Note: the PDK is modified. The flow below ran on IHP SG13G2 with a modified .lib file, in which the cells' delays, pin capacitances and power were randomly rescaled. The results are therefore not those of the original IHP SG13G2. The other PDK files (.lef, .gds, wire RC) are unchanged.

## src/rtl/io_regfile_if.sv

```systemverilog
// io_regfile_if: software-side register file bus, one write port and two combinational read ports.
interface io_regfile_if #(
  parameter int DATA_W = 32,
  parameter int ADDR_W = 5
);
  logic              ctrl_writeEnable;
  logic [ADDR_W-1:0] ctrl_writeReg;
  logic [DATA_W-1:0] data_writeReg;
  logic [ADDR_W-1:0] ctrl_readRegA;
  logic [ADDR_W-1:0] ctrl_readRegB;
  logic [DATA_W-1:0] data_readRegA;
  logic [DATA_W-1:0] data_readRegB;
  modport master (
    output ctrl_writeEnable, ctrl_writeReg, data_writeReg, ctrl_readRegA, ctrl_readRegB,
    input  data_readRegA, data_readRegB
  );
  modport slave (
    input  ctrl_writeEnable, ctrl_writeReg, data_writeReg, ctrl_readRegA, ctrl_readRegB,
    output data_readRegA, data_readRegB
  );
endinterface

```

## src/rtl/io_regfile.sv

```systemverilog
// io_regfile: register file with event-capture input channels, exported output registers and optional write bypass.
module io_regfile #(
  parameter int DATA_W   = 32,
  parameter int ADDR_W   = 5,
  parameter int IN_BASE  = 2,
  parameter int NUM_IN   = 1,
  parameter int OUT_BASE = 1,
  parameter int NUM_OUT  = 1,
  parameter int BYPASS   = 1
) (
  input  logic                      clock,
  input  logic                      ctrl_reset,
  io_regfile_if.slave               bus,
  input  logic [NUM_IN-1:0]         hw_event,
  input  logic [NUM_IN*DATA_W-1:0]  hw_value,
  output logic [NUM_OUT*DATA_W-1:0] out_regs,
  output logic [NUM_IN-1:0]         event_pending,
  output logic [NUM_IN-1:0]         event_overrun
);
  localparam int DEPTH = 1 << ADDR_W;
  localparam logic [ADDR_W:0] IN_LO = (ADDR_W+1)'(IN_BASE);
  localparam logic [ADDR_W:0] IN_HI = (ADDR_W+1)'(IN_BASE + NUM_IN);
  if (IN_BASE < 1 || OUT_BASE < 1 || NUM_IN < 1 || NUM_OUT < 1 ||
      IN_BASE + NUM_IN > DEPTH || OUT_BASE + NUM_OUT > DEPTH ||
      !(IN_BASE + NUM_IN <= OUT_BASE || OUT_BASE + NUM_OUT <= IN_BASE)) begin : g_bad_map
    $error("io_regfile: invalid input/output channel address map");
  end
  logic [DATA_W-1:0] regs [1:DEPTH-1];
  function automatic logic is_in(input logic [ADDR_W-1:0] a);
    return {1'b0, a} >= IN_LO && {1'b0, a} < IN_HI;
  endfunction
  for (genvar a = 1; a < DEPTH; a++) begin : g_reg
    localparam logic [ADDR_W-1:0] A = ADDR_W'(a);
    logic hit;
    assign hit = bus.ctrl_writeEnable && bus.ctrl_writeReg == A;
    if (a >= IN_BASE && a < IN_BASE + NUM_IN) begin : g_in
      localparam int C = a - IN_BASE;
      // A capture beats a same-edge acknowledge so that no hardware event is lost.
      always_ff @(posedge clock or posedge ctrl_reset)
        if (ctrl_reset) begin
          regs[a]          <= '0;
          event_pending[C] <= 1'b0;
          event_overrun[C] <= 1'b0;
        end else if (hw_event[C]) begin
          regs[a]          <= hw_value[C*DATA_W +: DATA_W];
          event_pending[C] <= 1'b1;
          if (event_pending[C] && !hit) event_overrun[C] <= 1'b1;
        end else if (hit) begin
          regs[a]          <= bus.data_writeReg;
          event_pending[C] <= 1'b0;
          event_overrun[C] <= 1'b0;
        end
    end else begin : g_gen
      always_ff @(posedge clock or posedge ctrl_reset)
        if (ctrl_reset) regs[a] <= '0;
        else if (hit) regs[a] <= bus.data_writeReg;
    end
  end
  for (genvar o = 0; o < NUM_OUT; o++) begin : g_out
    assign out_regs[o*DATA_W +: DATA_W] = regs[OUT_BASE + o];
  end
  logic byp_a, byp_b;
  always_comb begin
    byp_a = BYPASS != 0 && !ctrl_reset && bus.ctrl_writeEnable &&
            bus.ctrl_writeReg == bus.ctrl_readRegA && !is_in(bus.ctrl_readRegA);
    byp_b = BYPASS != 0 && !ctrl_reset && bus.ctrl_writeEnable &&
            bus.ctrl_writeReg == bus.ctrl_readRegB && !is_in(bus.ctrl_readRegB);
    bus.data_readRegA = bus.ctrl_readRegA == '0 ? '0 : byp_a ? bus.data_writeReg : regs[bus.ctrl_readRegA];
    bus.data_readRegB = bus.ctrl_readRegB == '0 ? '0 : byp_b ? bus.data_writeReg : regs[bus.ctrl_readRegB];
  end
endmodule

```

## src/flat_wrapper.sv

```systemverilog
// flat-port wrapper written by rule: the top's interface ports become plain ports
module io_regfile_flat 
#(
  parameter int DATA_W   = 32,
  parameter int ADDR_W   = 5,
  parameter int IN_BASE  = 2,
  parameter int NUM_IN   = 1,
  parameter int OUT_BASE = 1,
  parameter int NUM_OUT  = 1,
  parameter int BYPASS   = 1
)
  (clock, ctrl_reset, hw_event, hw_value, out_regs, event_pending, event_overrun, bus_ctrl_writeEnable, bus_ctrl_writeReg, bus_data_writeReg, bus_ctrl_readRegA, bus_ctrl_readRegB, bus_data_readRegA, bus_data_readRegB);
  io_regfile_if #(.DATA_W(DATA_W), .ADDR_W(ADDR_W)) bus_i ();
  input  logic clock;
  input  logic ctrl_reset;
  input  logic [NUM_IN-1:0] hw_event;
  input  logic [NUM_IN*DATA_W-1:0] hw_value;
  output logic [NUM_OUT*DATA_W-1:0] out_regs;
  output logic [NUM_IN-1:0] event_pending;
  output logic [NUM_IN-1:0] event_overrun;
  input wire logic [$bits(bus_i.ctrl_writeEnable)-1:0] bus_ctrl_writeEnable;
  input wire logic [$bits(bus_i.ctrl_writeReg)-1:0] bus_ctrl_writeReg;
  input wire logic [$bits(bus_i.data_writeReg)-1:0] bus_data_writeReg;
  input wire logic [$bits(bus_i.ctrl_readRegA)-1:0] bus_ctrl_readRegA;
  input wire logic [$bits(bus_i.ctrl_readRegB)-1:0] bus_ctrl_readRegB;
  output wire logic [$bits(bus_i.data_readRegA)-1:0] bus_data_readRegA;
  output wire logic [$bits(bus_i.data_readRegB)-1:0] bus_data_readRegB;
  assign bus_i.ctrl_writeEnable = bus_ctrl_writeEnable;
  assign bus_i.ctrl_writeReg = bus_ctrl_writeReg;
  assign bus_i.data_writeReg = bus_data_writeReg;
  assign bus_i.ctrl_readRegA = bus_ctrl_readRegA;
  assign bus_i.ctrl_readRegB = bus_ctrl_readRegB;
  assign bus_data_readRegA = bus_i.data_readRegA;
  assign bus_data_readRegB = bus_i.data_readRegB;
  io_regfile #(.DATA_W(DATA_W), .ADDR_W(ADDR_W), .IN_BASE(IN_BASE), .NUM_IN(NUM_IN), .OUT_BASE(OUT_BASE), .NUM_OUT(NUM_OUT), .BYPASS(BYPASS)) u_core (.clock(clock), .ctrl_reset(ctrl_reset), .bus(bus_i), .hw_event(hw_event), .hw_value(hw_value), .out_regs(out_regs), .event_pending(event_pending), .event_overrun(event_overrun));
endmodule
```

## config.mk

```make
export PLATFORM = ihp-sg13g2
export DESIGN_NAME = io_regfile_flat
export DESIGN_NICKNAME = d
export VERILOG_FILES = /design/src/rtl/io_regfile_if.sv /design/src/rtl/io_regfile.sv /design/src/flat_wrapper.sv
export SDC_FILE = /design/constraint.sdc
export NUM_CORES = 2
export LEC_CHECK = 0
export ABC_CLOCK_PERIOD_IN_PS = 28200
export BUFFER_PORTS_ARGS = -buffer_cell sg13g2_buf_4
export CORE_ASPECT_RATIO = 2
export CORE_MARGIN = 24
export CORE_UTILIZATION = 46
export DETAILED_ROUTE_END_ITERATION = 6
export LIB_FILES = /design/modified/sg13g2_stdcell_typ_1p20V_25C.lib
export MAX_ROUTING_LAYER = Metal4
export SETUP_SLACK_MARGIN = 0.05
export SLEW_MARGIN = 20
export SYNTH_ARGS = -nofsm -noshare
export SYNTH_HDL_FRONTEND = slang
export SYNTH_SLANG_ARGS = --single-unit
```

## constraint.sdc

```tcl
create_clock -name clock -period 28.2 [get_ports clock]
set_clock_uncertainty 0.2 [all_clocks]
set_input_delay 5.64 -clock clock [delete_from_list [all_inputs] [get_ports clock]]
set_output_delay 5.64 -clock clock [all_outputs]
set_load 0.05 [all_outputs]
```

## ihp-sg13g2_excerpts/config.mk

```make
# Excerpt of ihp-sg13g2/config.mk
# The design's config.mk overrides what is set with ?=.
export DONT_USE_CELLS += \
sg13g2_lgcp_1 \
sg13g2_sighold \
sg13g2_slgcp_1 \
sg13g2_dfrbp_2
export CORE_MARGIN ?= 17.5
export PLACE_DENSITY ?= 0.65
export MIN_ROUTING_LAYER    ?= Metal2
export MAX_ROUTING_LAYER    ?= Metal5
```

## ihp-sg13g2_excerpts/tech.lef

```lef
# Excerpt of ihp-sg13g2/lef/sg13g2_tech.lef
LAYER Metal1
  TYPE ROUTING ;
  DIRECTION HORIZONTAL ;
  PITCH 0.42 ;
  WIDTH 0.16 ;
END Metal1
LAYER Metal2
  TYPE ROUTING ;
  DIRECTION VERTICAL ;
  PITCH 0.48 ;
  WIDTH 0.20 ;
END Metal2
LAYER Metal3
  TYPE ROUTING ;
  DIRECTION HORIZONTAL ;
  PITCH 0.42 ;
  WIDTH 0.20 ;
END Metal3
LAYER Metal4
  TYPE ROUTING ;
  DIRECTION VERTICAL ;
  PITCH 0.48 ;
  WIDTH 0.20 ;
END Metal4
LAYER Metal5
  TYPE ROUTING ;
  DIRECTION HORIZONTAL ;
  PITCH 0.42 ;
  WIDTH 0.20 ;
END Metal5
# Excerpt of ihp-sg13g2/lef/sg13g2_stdcell.lef
SITE CoreSite
  CLASS CORE ;
  SIZE 0.48 BY 3.78 ;
END CoreSite
```

## ihp-sg13g2_excerpts/setRC.tcl

```tcl
# Excerpt of ihp-sg13g2/setRC.tcl
# Resistance in kohm and capacitance in pF, per um of wire. Final timing uses extracted values instead.
set_layer_rc -layer Metal2 -resistance 2.53519E-03 -capacitance 1.69121E-04
set_layer_rc -layer Metal3 -resistance 1.54329E-03 -capacitance 1.82832E-04
set_layer_rc -layer Metal4 -resistance 6.31424E-04 -capacitance 1.66454E-04
set_layer_rc -layer Metal5 -resistance 6.84051E-04 -capacitance 8.57431E-05
set_wire_rc -signal -resistance 2.07259E-03 -capacitance 1.73072E-04
set_wire_rc -clock -resistance 2.48603E-03 -capacitance 1.44812E-04
```

## ihp-sg13g2_excerpts/modified/cells.lib

```liberty
/* modified .lib (not the original values) */
/* An excerpt, not the whole library; the values are the modified ones that the flow read. It holds,
   for a selection of cell families, the type with the most total area after synthesis. It also
   covers part of the worst setup path after synthesis. Some of that path's arcs have their delay
   table, with only the index points near the path's slews and loads. Further tables are examples,
   with their first few index points only. Other cells, attributes and tables are omitted. */
/* /design/modified/sg13g2_stdcell_typ_1p20V_25C.lib (modified) */
library (sg13g2_stdcell_typ_1p20V_25C) {
  delay_model : table_lookup;
  capacitive_load_unit (1,pf);
  leakage_power_unit : "1pW";
  time_unit : "1ns";
  voltage_unit : "1V";
  nom_voltage : 1.2;
  power_lut_template (POWER_7x7ds1) {
    variable_1 : input_transition_time;
    variable_2 : total_output_net_capacitance;
  }
  lu_table_template (TIMING_DELAY_7x7ds1) {
    variable_1 : input_net_transition;
    variable_2 : total_output_net_capacitance;
  }
  power_lut_template (passive_POWER_7x1ds1) {
    variable_1 : input_transition_time;
  }
  cell (sg13g2_a221oi_1) {
    area : 14.5152;
    cell_leakage_power : 211.527;
    pin (Y) {
      direction : "output";
      function : "!((A1*A2)+(B1*B2)+C1)";
      timing () {
        related_pin : "A1";
        timing_sense : negative_unate;
        timing_type : combinational;
        cell_rise (TIMING_DELAY_7x7ds1) {
          index_1 ("0.0186, 0.0966");
          index_2 ("0.001, 0.0234");
          values ( \
            "0.113197, 0.325791", \
            "0.143245, 0.358068" \
          );
        }
      }
    }
    pin (A1) {
      direction : "input";
      capacitance : 0.00231391;
      rise_capacitance : 0.00229417;
      fall_capacitance : 0.00233364;
    }
    pin (A2) {
      direction : "input";
      capacitance : 0.00234193;
      rise_capacitance : 0.00237959;
      fall_capacitance : 0.00230427;
    }
    pin (B1) {
      direction : "input";
      capacitance : 0.00228113;
      rise_capacitance : 0.00227464;
      fall_capacitance : 0.00228762;
    }
    pin (B2) {
      direction : "input";
      capacitance : 0.00235606;
      rise_capacitance : 0.00240649;
      fall_capacitance : 0.00230563;
    }
    pin (C1) {
      direction : "input";
      capacitance : 0.0022276;
      rise_capacitance : 0.00228803;
      fall_capacitance : 0.00216718;
    }
  }
  cell (sg13g2_and2_1) {
    area : 9.072;
    cell_leakage_power : 180.269;
    pin (X) {
      direction : "output";
      function : "(A*B)";
      timing () {
        related_pin : "A";
        timing_sense : positive_unate;
        timing_type : combinational;
        cell_rise (TIMING_DELAY_7x7ds1) {
          index_1 ("0.0186, 0.0966");
          index_2 ("0.001, 0.0234, 0.039");
          values ( \
            "0.0808829, 0.1648, 0.218118", \
            "0.120154, 0.205259, 0.258484" \
          );
        }
      }
    }
    pin (A) {
      direction : "input";
      capacitance : 0.00239001;
      rise_capacitance : 0.00239171;
      fall_capacitance : 0.0023883;
    }
    pin (B) {
      direction : "input";
      capacitance : 0.00238395;
      rise_capacitance : 0.00243413;
      fall_capacitance : 0.00233378;
    }
  }
  cell (sg13g2_buf_2) {
    area : 9.072;
    cell_leakage_power : 314.073;
    pin (X) {
      direction : "output";
      function : "A";
    }
    pin (A) {
      direction : "input";
      capacitance : 0.00220018;
      rise_capacitance : 0.00223692;
      fall_capacitance : 0.00216344;
    }
  }
  cell (sg13g2_buf_4) {
    area : 14.5152;
    pin (X) {
      direction : "output";
      function : "A";
      timing () {
        related_pin : "A";
        timing_sense : positive_unate;
        timing_type : combinational;
        cell_fall (TIMING_DELAY_7x7ds1) {
          index_1 ("0.0186, 0.0966");
          index_2 ("0.001, 0.0936");
          values ( \
            "0.0549512, 0.111448", \
            "0.0878637, 0.145248" \
          );
        }
      }
    }
    pin (A) {
      direction : "input";
      capacitance : 0.00310981;
      rise_capacitance : 0.00324173;
      fall_capacitance : 0.00297789;
    }
  }
  cell (sg13g2_buf_8) {
    area : 23.5872;
    pin (X) {
      direction : "output";
      function : "A";
      timing () {
        related_pin : "A";
        timing_sense : positive_unate;
        timing_type : combinational;
        cell_fall (TIMING_DELAY_7x7ds1) {
          index_1 ("0.0186, 0.0966, 0.174");
          index_2 ("0.001, 0.1872, 0.312");
          values ( \
            "0.0554759, 0.113154, 0.144586", \
            "0.0881742, 0.146917, 0.178402", \
            "0.109945, 0.170592, 0.202089" \
          );
        }
      }
    }
    pin (A) {
      direction : "input";
      capacitance : 0.00719526;
      rise_capacitance : 0.00731543;
      fall_capacitance : 0.00707508;
    }
  }
  cell (sg13g2_dfrbpq_1) {
    area : 48.9888;
    cell_leakage_power : 495.201;
    pin (Q) {
      direction : "output";
      function : "IQ";
      timing () {
        related_pin : "CLK";
        timing_sense : non_unate;
        timing_type : rising_edge;
        cell_rise (TIMING_DELAY_7x7ds1) {
          index_1 ("0.0186, 0.0966");
          index_2 ("0.001, 0.0234, 0.039");
          values ( \
            "0.115671, 0.163951, 0.196005", \
            "0.143473, 0.192179, 0.224319" \
          );
        }
      }
    }
    pin (CLK) {
      direction : "input";
      capacitance : 0.00238192;
      rise_capacitance : 0.00255364;
      fall_capacitance : 0.00218159;
      internal_power () {
        rise_power (passive_POWER_7x1ds1) {
          index_1 ("0.0186, 0.0966");
          values ( \
            "0.0208785, 0.0201483" \
          );
        }
      }
    }
    pin (D) {
      direction : "input";
      capacitance : 0.00122087;
      rise_capacitance : 0.0012122;
      fall_capacitance : 0.00122956;
    }
    pin (RESET_B) {
      direction : "input";
      capacitance : 0.00437453;
      rise_capacitance : 0.00438307;
      fall_capacitance : 0.00436741;
    }
    ff (IQ,IQN) {
      clear : "RESET_B'";
      clocked_on : "CLK";
      next_state : "D";
    }
  }
  cell (sg13g2_inv_1) {
    area : 5.4432;
    cell_leakage_power : 65.5233;
    pin (Y) {
      direction : "output";
      function : "!(A)";
      timing () {
        related_pin : "A";
        timing_sense : negative_unate;
        timing_type : combinational;
        cell_rise (TIMING_DELAY_7x7ds1) {
          index_1 ("0.0186, 0.0966, 0.174");
          index_2 ("0.001, 0.0234");
          values ( \
            "0.024472, 0.101027", \
            "0.0474017, 0.151581", \
            "0.0588566, 0.191626" \
          );
        }
      }
    }
    pin (A) {
      direction : "input";
      capacitance : 0.00212191;
      rise_capacitance : 0.00216021;
      fall_capacitance : 0.00208363;
    }
  }
  cell (sg13g2_mux2_1) {
    area : 18.144;
    cell_leakage_power : 300.534;
    pin (X) {
      direction : "output";
      function : "(!S*A0)+(S*A1)";
      internal_power () {
        related_pin : "S";
        rise_power (POWER_7x7ds1) {
          index_1 ("0.0186, 0.0966");
          index_2 ("0.001, 0.0234");
          values ( \
            "0.0107106, 0.0111597", \
            "0.0106028, 0.0110291" \
          );
        }
      }
    }
    pin (A0) {
      direction : "input";
      capacitance : 0.00230786;
      rise_capacitance : 0.0023431;
      fall_capacitance : 0.00227261;
    }
    pin (A1) {
      direction : "input";
      capacitance : 0.00239423;
      rise_capacitance : 0.00242933;
      fall_capacitance : 0.00235913;
    }
    pin (S) {
      direction : "input";
      capacitance : 0.00419176;
      rise_capacitance : 0.00423017;
      fall_capacitance : 0.00415334;
    }
  }
  cell (sg13g2_mux2_2) {
    area : 19.9584;
    pin (X) {
      direction : "output";
      function : "(!S*A0)+(S*A1)";
      timing () {
        related_pin : "A0";
        timing_sense : positive_unate;
        timing_type : combinational;
        cell_rise (TIMING_DELAY_7x7ds1) {
          index_1 ("0.0186, 0.0966, 0.174");
          index_2 ("0.001, 0.0468, 0.078");
          values ( \
            "0.0864109, 0.161052, 0.203495", \
            "0.122581, 0.197652, 0.240025", \
            "0.148859, 0.225505, 0.267865" \
          );
        }
      }
    }
    pin (A0) {
      direction : "input";
      capacitance : 0.00230083;
      rise_capacitance : 0.00233359;
      fall_capacitance : 0.00226806;
    }
    pin (A1) {
      direction : "input";
      capacitance : 0.00238647;
      rise_capacitance : 0.00241935;
      fall_capacitance : 0.0023536;
    }
    pin (S) {
      direction : "input";
      capacitance : 0.00418501;
      rise_capacitance : 0.00422354;
      fall_capacitance : 0.00414647;
    }
  }
  cell (sg13g2_nand2_1) {
    area : 7.2576;
    cell_leakage_power : 103.994;
    pin (Y) {
      direction : "output";
      function : "!(A*B)";
      timing () {
        related_pin : "A";
        timing_sense : negative_unate;
        timing_type : combinational;
        cell_rise (TIMING_DELAY_7x7ds1) {
          index_1 ("0.0186, 0.0966");
          index_2 ("0.001, 0.0234, 0.039");
          values ( \
            "0.0229452, 0.0877289, 0.131397", \
            "0.0441427, 0.130808, 0.176034" \
          );
        }
      }
    }
    pin (A) {
      direction : "input";
      capacitance : 0.00303023;
      rise_capacitance : 0.00307402;
      fall_capacitance : 0.00298643;
    }
    pin (B) {
      direction : "input";
      capacitance : 0.00312703;
      rise_capacitance : 0.00325083;
      fall_capacitance : 0.00300321;
    }
  }
  cell (sg13g2_nor2b_1) {
    area : 9.072;
    cell_leakage_power : 194.084;
    pin (Y) {
      direction : "output";
      function : "!(A+!B_N)";
      timing () {
        related_pin : "A";
        timing_sense : negative_unate;
        timing_type : combinational;
        cell_rise (TIMING_DELAY_7x7ds1) {
          index_1 ("0.0186, 0.0966, 0.174");
          index_2 ("0.001, 0.0234");
          values ( \
            "0.0427396, 0.203386", \
            "0.0704875, 0.246066", \
            "0.0854457, 0.28653" \
          );
        }
      }
    }
    pin (A) {
      direction : "input";
      capacitance : 0.00213414;
      rise_capacitance : 0.00218809;
      fall_capacitance : 0.00208019;
    }
    pin (B_N) {
      direction : "input";
      capacitance : 0.00165413;
      rise_capacitance : 0.00167617;
      fall_capacitance : 0.00163209;
    }
  }
  cell (sg13g2_o21ai_1) {
    area : 9.072;
    cell_leakage_power : 155.767;
    pin (Y) {
      direction : "output";
      function : "!((A1+A2)*B1)";
      timing () {
        related_pin : "A1";
        timing_sense : negative_unate;
        timing_type : combinational;
        cell_rise (TIMING_DELAY_7x7ds1) {
          index_1 ("0.0186, 0.0966");
          index_2 ("0.001, 0.0234, 0.039, 0.0648, 0.108");
          values ( \
            "0.0842203, 0.28177, 0.41704, 0.640103, 1.014", \
            "0.120139, 0.3226, 0.458227, 0.681605, 1.05522" \
          );
        }
        cell_fall (TIMING_DELAY_7x7ds1) {
          index_1 ("0.0186, 0.0966");
          index_2 ("0.001, 0.0234, 0.039");
          values ( \
            "0.0583918, 0.178144, 0.259681", \
            "0.0922474, 0.222459, 0.304586" \
          );
        }
      }
      internal_power () {
        related_pin : "B1";
        rise_power (POWER_7x7ds1) {
          index_1 ("0.0186, 0.0966");
          index_2 ("0.001, 0.0234");
          values ( \
            "0.00248564, 0.00323941", \
            "0.00226054, 0.00289299" \
          );
        }
      }
    }
    pin (A1) {
      direction : "input";
      capacitance : 0.00279839;
      rise_capacitance : 0.00287527;
      fall_capacitance : 0.0027215;
    }
    pin (A2) {
      direction : "input";
      capacitance : 0.0027727;
      rise_capacitance : 0.00292786;
      fall_capacitance : 0.00261754;
    }
    pin (B1) {
      direction : "input";
      capacitance : 0.00266399;
      rise_capacitance : 0.00273868;
      fall_capacitance : 0.0025893;
    }
  }
  cell (sg13g2_or2_1) {
    area : 9.072;
    cell_leakage_power : 164.3;
    pin (X) {
      direction : "output";
      function : "(A+B)";
      timing () {
        related_pin : "A";
        timing_sense : positive_unate;
        timing_type : combinational;
        cell_fall (TIMING_DELAY_7x7ds1) {
          index_1 ("0.0186, 0.0966, 0.174");
          index_2 ("0.001, 0.0234");
          values ( \
            "0.114983, 0.195146", \
            "0.151389, 0.232572", \
            "0.176818, 0.260088" \
          );
        }
      }
    }
    pin (A) {
      direction : "input";
      capacitance : 0.00239469;
      rise_capacitance : 0.00238552;
      fall_capacitance : 0.00240384;
    }
    pin (B) {
      direction : "input";
      capacitance : 0.00222821;
      rise_capacitance : 0.00227849;
      fall_capacitance : 0.00217791;
    }
  }
  cell (sg13g2_or4_1) {
    area : 14.5152;
    pin (X) {
      direction : "output";
      function : "(A+B+C+D)";
      timing () {
        related_pin : "A";
        timing_sense : positive_unate;
        timing_type : combinational;
        cell_fall (TIMING_DELAY_7x7ds1) {
          index_1 ("0.0186, 0.0966");
          index_2 ("0.001, 0.0234");
          values ( \
            "0.231043, 0.338882", \
            "0.263512, 0.371325" \
          );
        }
      }
    }
    pin (A) {
      direction : "input";
      capacitance : 0.00251021;
      rise_capacitance : 0.00252299;
      fall_capacitance : 0.00249744;
    }
    pin (B) {
      direction : "input";
      capacitance : 0.00242224;
      rise_capacitance : 0.00245628;
      fall_capacitance : 0.0023882;
    }
    pin (C) {
      direction : "input";
      capacitance : 0.00239046;
      rise_capacitance : 0.00243991;
      fall_capacitance : 0.00234102;
    }
    pin (D) {
      direction : "input";
      capacitance : 0.00231082;
      rise_capacitance : 0.00241197;
      fall_capacitance : 0.00220967;
    }
  }
  cell (sg13g2_xor2_1) {
    area : 14.5152;
    cell_leakage_power : 312.341;
    pin (X) {
      direction : "output";
      function : "(A^B)";
      timing () {
        related_pin : "A";
        timing_sense : non_unate;
        timing_type : combinational;
        cell_rise (TIMING_DELAY_7x7ds1) {
          index_1 ("0.0186, 0.0966");
          index_2 ("0.001, 0.0234");
          values ( \
            "0.0510918, 0.16588", \
            "0.0759855, 0.194677" \
          );
        }
      }
    }
    pin (A) {
      direction : "input";
      capacitance : 0.0052282;
      rise_capacitance : 0.00529042;
      fall_capacitance : 0.00516596;
    }
    pin (B) {
      direction : "input";
      capacitance : 0.00467341;
      rise_capacitance : 0.00474726;
      fall_capacitance : 0.00459955;
    }
  }
}
```

(results with the modified .lib)
======== Yosys cells after proc, flatten, opt, wreduce, memory -nomap -nowiden ========
Index checks and enable logic that the tools add are counted.
operators by class
  equality and inequality tests ........... 34
  mux-type cells .......................... 16
  bitwise logic cells ..................... 2
  $lt $le $gt $ge ......................... 6
  reductions and logical operators ........ 47
operator list
  kind                                                                      count
  32-bit binary-select mux with 5-bit select                                2
  32-bit two-way mux                                                        10
  5-bit == test (second input constant)                                     16
  5-bit by 4-bit == test with 1-bit output (second input constant)          8
  1-bit logical AND                                                         39
  5-bit by 3-bit == test with 1-bit output (second input constant)          4
  6-bit >= comparator (second input constant)                               2
  5-bit NOT with 6-bit output                                               2
  5-bit by 2-bit == test with 1-bit output (second input constant)          2
  5-bit == test                                                             2
  5-bit by 2-bit >= comparator with 1-bit output (second input constant)    2
  5-bit zero test                                                           2
  5-bit by 2-bit < comparator with 1-bit output (second input constant)     2
  5-bit by 1-bit == test with 1-bit output (second input constant)          1
  1-bit zero test                                                           4
  1-bit two-way mux                                                         4
  2-bit by 1-bit inequality test with 1-bit output (second input constant)  1
  2-bit AND reduction                                                       1
  2-bit nonzero test                                                        1
storage, ports and cells
  output and inout port bits .............. 98
  input port bits ......................... 83
  bits in registers ....................... 994

======== Depth between registers and ports, before layout ========
  depth in word-level cells ............... 6
  mapped depth ............................ 11

======== Least setup slack after synthesis ========
OpenSTA, ideal clock, no wires.
  kind .................................... input -> output
  start point ............................. input port bus_ctrl_readRegB[3]
  end point ............................... output port bus_data_readRegB[3]
  required time ........................... 22.360 ns
  arrival ................................. 7.029 ns
  stages on the path ...................... 9
  slack ................................... 15.331 ns
  cell sequence ........................... buf_8 or2_1 buf_4 o21ai_1 mux2_2 o21ai_1 buf_4 or4_1 o21ai_1
on the way
  longest elaborated chain between the ends .. 6
  elaborated cells between the ends (all ways) .. 14
  those cells by class .................... 2 x order compare; 1 x eq/ne; 5 x mux; 1 x bitwise; 5 x reduce/logical
ends and longest elaborated chain
  item                                                                                    line                                text
  from (decl)                                                                             flat_wrapper.sv:25                  input wire logic [$bits(bus_i.ctrl_readRegB)-1:0] bus_ctrl_readRegB;
  5-bit NOT with 6-bit output (not written as such) (tied with other cells)               io_regfile.sv:69                    bus.data_readRegB = bus.ctrl_readRegB == '0 ? '0 : byp_b ? bus.data_writeReg : regs[bus.ctrl_readRegB];
  32-bit binary-select mux with 5-bit select / 1-bit logical AND (equally long branches)  io_regfile.sv:69, io_regfile.sv:30
  32-bit two-way mux (not written as such) / 1-bit zero test (equally long branches)      io_regfile.sv:69, io_regfile.sv:67
  32-bit two-way mux (not written as such) / 1-bit logical AND (equally long branches)    io_regfile.sv:69, io_regfile.sv:67
  32-bit two-way mux                                                                      io_regfile.sv:69
  32-bit two-way mux (*)                                                                  io_regfile.sv:69
  to (decl)                                                                               flat_wrapper.sv:27                  output wire logic [$bits(bus_i.data_readRegB)-1:0] bus_data_readRegB;
Every way passes the cells marked *; elsewhere a longest branch is shown, timed or not. The select of a mux whose other input is x is not followed.

======== Final worst setup path ========
  start point ............................. input port bus_ctrl_readRegB[1]
  end point ............................... output port bus_data_readRegB[20]
Same word-level chain as after synthesis.

======== The excerpt's cells in the synthesized netlist ========
instances and area
  library cell      count  area of all instances (um2)
  dfrbpq_1          994    48694.9
  mux2_1            1074   19486.7
  o21ai_1           191    1732.8
  buf_2             184    1669.2
  a221oi_1          105    1524.1
  buf_4             101    1466.0
  buf_8             37     872.7
  nand2_1           102    740.3
  nor2b_1           70     635.0
  and2_1            46     417.3
  or2_1             22     199.6
  inv_1             18     98.0
  xor2_1            5      72.6
  or4_1             3      43.5
  mux2_2            1      20.0
  other types (21)  1105   22622.7
  all cells         4058   100295.3

======== Cell delays on the worst setup path before layout ========
OpenSTA, ideal clock, no wires.
launch
  kind .................................... input -> output
  arrival at the input port ............... 5.6400 ns
arcs
  library cell  timing arc  edges       input slew (ns)  load (pF)  cell delay (ns)
  buf_8         A->X        fall->fall  0.0000           0.0188     0.0532
  or2_1         A->X        fall->fall  0.0194           0.0030     0.1224
  buf_4         A->X        fall->fall  0.0346           0.0088     0.0665
  o21ai_1       A1->Y       fall->rise  0.0199           0.0023     0.0966
  mux2_2        A0->X       rise->rise  0.0786           0.0050     0.1208
  o21ai_1       A1->Y       rise->fall  0.0337           0.0030     0.0757
  buf_4         A->X        fall->fall  0.0497           0.0216     0.0807
  or4_1         A->X        fall->fall  0.0285           0.0027     0.2434
  o21ai_1       A1->Y       fall->rise  0.0511           0.0500     0.5294
at the end point
  arrival ................................. 7.0287 ns
  required time ........................... 22.3600 ns
  slack ................................... 15.3313 ns

(results with the modified .lib)
==> impl_summary.txt <==
----------------------------------------------------
[Status]
  Outcome ... complete, but fails checks
  Violated checks ... max-fanout violations

[Clock tree]
  CTS Buf Count ... 174
  Number of sinks driven by the clock tree ... 994
  Clock slew at the register clock pins of the worst setup and hold paths ... 0.02 ns
  CTS H-Tree Depth ... 5
  Clock tree from TritonCTS ... done
  Library cell used as clock root buffer ... sg13g2_buf_16
  Post-CTS Hold Fix Bufs ... 0
  Count of cells resized by post-cts repair ... 0
  Later-pin clock latency in the skew report ... 0.34 ns
  CTS Buffer Depth ... 4
  Post-CTS setup buffers ... 0

[Synthesis]
  Gate count after technology mapping ... 4058
  Leading cell type by number of instances after synthesis ... sg13g2_mux2_1
  Post-synthesis cell type with the largest combined area ... sg13g2_dfrbpq_1
  Area contributors post-synth ... sg13g2_dfrbpq_1 49%, sg13g2_mux2_1 19%, sg13g2_mux4_1 16%
  Post-synth top flop ... sg13g2_dfrbpq_1
  Total standard cell area after synthesis ... 100000 um2
  Yosys Warn Count ... 1
  Post-synthesis sequential area ratio ... 0.486
  Commonest cells post-synth ... 1074 x sg13g2_mux2_1, 994 x sg13g2_dfrbpq_1, 434 x sg13g2_mux4_1, 229 x sg13g2_buf_1, 191 x sg13g2_o21ai_1
  Count of state elements after synthesis ... 994
  Area share of the leading cell type in the synthesized netlist ... 0.486
  Distinct cell type count of the synthesized netlist ... 36
  Syn Nets ... 4141
  Mean cell area of the mapped netlist ... 24.7 um2

[Worst setup path]
  Worst setup SP type ... primary input
  FF-to-FF Start ... u_core.regs[944]
  Worst reg2reg setup slack ... 27.46 ns
  Critical path capture point type ... primary output
  Data required time at the worst endpoint ... 22.36 ns
  CP Data Arrival Time ... 8.81 ns
  Max Fanout on Critical Path ... 8
  Reg-to-Reg End ... u_core.regs[944]
  First element of the critical path ... bus_ctrl_readRegB[1]
  Critical path class ... in2out
  Cell depth of the worst flop-to-flop path ... 2

[Power and ir drop]
  P_sw ... 841 uW
  Sequential Power Share ... 0.612
  Total internal power ... 6390 uW
  Peak supply drop ... 0.00109 V
  Fraction of power spent switching nets ... 0.116
  Power per Cell Area ... 65.3 nW/um2
  Clock share of power ... 0.291
  Combinational group share of total power ... 0.097
  Leakage ... 8.08 uW

[Timing]
  Setup repair after global routing missed its margin ... no
  Crit path setup slack, layout ... 13.55 ns
  Max-fanout violation count ... 1
  Setup violation total in the final timing report ... 0
  Final critical-path share of the clock period ... 0.520
  Clock period minus worst slack ... 14.65 ns
  Worst-case headroom to the max-slew limit ... 0.221
  Final-report hold violation count ... 0
  Maximum clock rate ... 0.0683 GHz
  Total count of max-transition violations in the final report ... 0
  Total Negative Setup Slacks ... 0 ns
  Transition at the pin with the smallest max-transition slack ... 1.95 ns

[Job]
  Number of maximum-capacitance violations ... 0

[Placement]
  HPWL after DPL ... 232000 um
  Post-Place Worst Slack ... 13.56 ns
  Port-buffer cells ... 180
  Placer congestion estimate ... 0.730

[Final layout]
  Area of the multi-input gates ... 45800 um2
  Area overhead of the layout relative to synthesis ... 10.4%
  Fraction of final layout cells sized beyond drive strength 1 ... 0.0808
  Fill cell instance count of the final layout ... 11.3k
  Number of nets in the layout ... 4699
  FF/Latch Area ... 48700 um2
  Final antenna diode count ... 0

[Hold path]
  Worst hold path cell count ... 1
  Class of the most critical hold timing path ... reg2reg
  Hold Path Sink ... u_core.regs[922]
  Launch point of the worst hold path ... u_core.regs[922]

[Global route]
  Total track usage ... 0.194
  Via count of the first global-routing pass ... 40.0k
  Maximum number of pins on one net before global-route repair ... 17
  Gr ovfl total ... 0
  Antenna violations before repair ... 1
  First-pass GRT wire length ... 405000 um

[Drt]
  Iteration-0 DRC Markers ... 4520
  Wire length on Metal2 ... 153000 um
  Drt pass-1 iters ... 5
  Vias post-DR ... 41.4k
  Final antenna-violating net count ... 0
  Metal4 Routed Length ... 28200 um
  Metal3 Wirelength ... 117000 um
  Wirelength, routed ... 298000 um
  Post-route DRC ... 0
  Routed via count divided by cell count ... 8.95
  Average detailed-routed wire length per instance ... 64.6 um

[Floorplanning]
  Total Die Area ... 268000 um2
  Die outline width ... 378 um
  Row cnt ... 174
  Area of the core region ... 217000 um2
  I/O pins ... 181
  Starting Density ... 0.462
  Inserted tap cell count ... 0
  Die H ... 708 um

----------------------------------------------------
[cells by family after synthesis]
logic type | Yosys count | share of synthesized area
multiplexers | 1509 | 0.359
flip-flops | 994 | 0.486
buffers and inverters | 572 | 0.0581
AO/OA/AOI/OAI | 492 | 0.0533
AND/OR/NAND/NOR | 483 | 0.0425
XOR/XNOR | 8 | 0.00116
[routing by layer]
metal	vias up	global-route usage	share of wire
Metal1	17672	-	-
Metal2	21171	0.370	0.51
Metal3	2511	0.195	0.39
Metal4	0	0.0171	0.095
Metal5	-	-	0
[cell type report]
class                   instances  area share
flip-flops and latches        994       0.440
repair buffers                934      0.0730
inverters                      20     0.00102
multi-input cells            2492       0.413
clock buffers                 178      0.0729
[metrics by stage]
stage | hold slack [ns] | std cells | power, uW | util | cell area [um2]
final | 0.0566 | 4618 | 7240 | 0.511 | 111000
after global routing | 0.0632 | 4618 | 7330 | 0.511 | 111000
after CTS | 0.0572 | 4618 | 7210 | 0.511 | 111000
after detailed placement | 0.0529 | 4440 | 5130 | 0.473 | 103000
after global placement | 0.0507 | 4440 | 5130 | 0.473 | 103000
after floorplan | 0.0416 | 4058 | 5140 | - | 100000
[power by group through the flow]
stage / registers (uW) / logic [uW] / clock network, uW
floorplan: 4620 / 523 / 0
global placement: 4440 / 690 / 0
detailed placement: 4440 / 695 / 0
CTS: 4420 / 698 / 2090
global route: 4440 / 737 / 2150
finish: 4430 / 704 / 2110
[layout by cell type, fill, tap and decap left out]
master,netlist,layout
sg13g2_inv_1,18,18
sg13g2_nor2b_1,70,70
sg13g2_dfrbpq_1,994,994
sg13g2_or4_1,3,3
sg13g2_nor3_2,1,1
sg13g2_buf_1,229,754
sg13g2_and2_1,46,46
sg13g2_nand2b_1,61,61
sg13g2_a221oi_1,105,105
sg13g2_nor4_2,9,9
sg13g2_xnor2_1,3,3
sg13g2_a21oi_1,71,71
sg13g2_nand3_1,16,16
sg13g2_nor4_1,15,15
sg13g2_a22oi_1,76,76
sg13g2_mux2_2,1,1
sg13g2_buf_4,101,180
sg13g2_mux4_1,434,434
sg13g2_nor2_2,1,1
sg13g2_o21ai_1,191,191
sg13g2_nand4_1,4,4
sg13g2_inv_2,2,2
sg13g2_a21o_1,48,48
sg13g2_a21oi_2,1,1
sg13g2_xor2_1,5,5
sg13g2_or3_1,1,1
sg13g2_buf_16,1,178
sg13g2_nand3b_1,9,9
sg13g2_nor2_1,85,85
sg13g2_mux2_1,1074,1074
sg13g2_nand2_1,102,102
sg13g2_nor3_1,36,36
sg13g2_or2_1,22,22
sg13g2_and4_1,2,2
[sequential cells by signal, indices dropped and copies added, names as in the netlist]
signal	flops
u_core.event_overrun	1
u_core.event_pending	1
u_core.out_regs	32
u_core.regs	960
[worst max-delay path by stage]
stage	endpoint	slack, ns	depth (start not counted)
after detailed placement	bus_data_readRegB[20]	13.56	16
after global placement	bus_data_readRegB[21]	13.70	16
after floorplan	u_core.event_overrun	5.88	1
final	bus_data_readRegB[20]	13.55	16
after global routing	bus_data_readRegB[20]	13.31	16
after CTS	bus_data_readRegB[20]	13.56	16
[critical path: stages]
cell            delay (ns)
sg13g2_buf_4          0.12
sg13g2_buf_1          0.16
sg13g2_buf_1          0.21
sg13g2_buf_1          0.33
sg13g2_buf_1          0.29
sg13g2_buf_1          0.25
sg13g2_buf_1          0.19
sg13g2_buf_1          0.25
sg13g2_buf_1          0.23
sg13g2_buf_1          0.19
sg13g2_mux4_1         0.13
sg13g2_mux4_1         0.17
sg13g2_nor2b_1        0.05
sg13g2_nor4_1         0.31
sg13g2_a21o_1         0.16
sg13g2_buf_4          0.12
No activity file was read; power rests on OpenSTA's default activity.
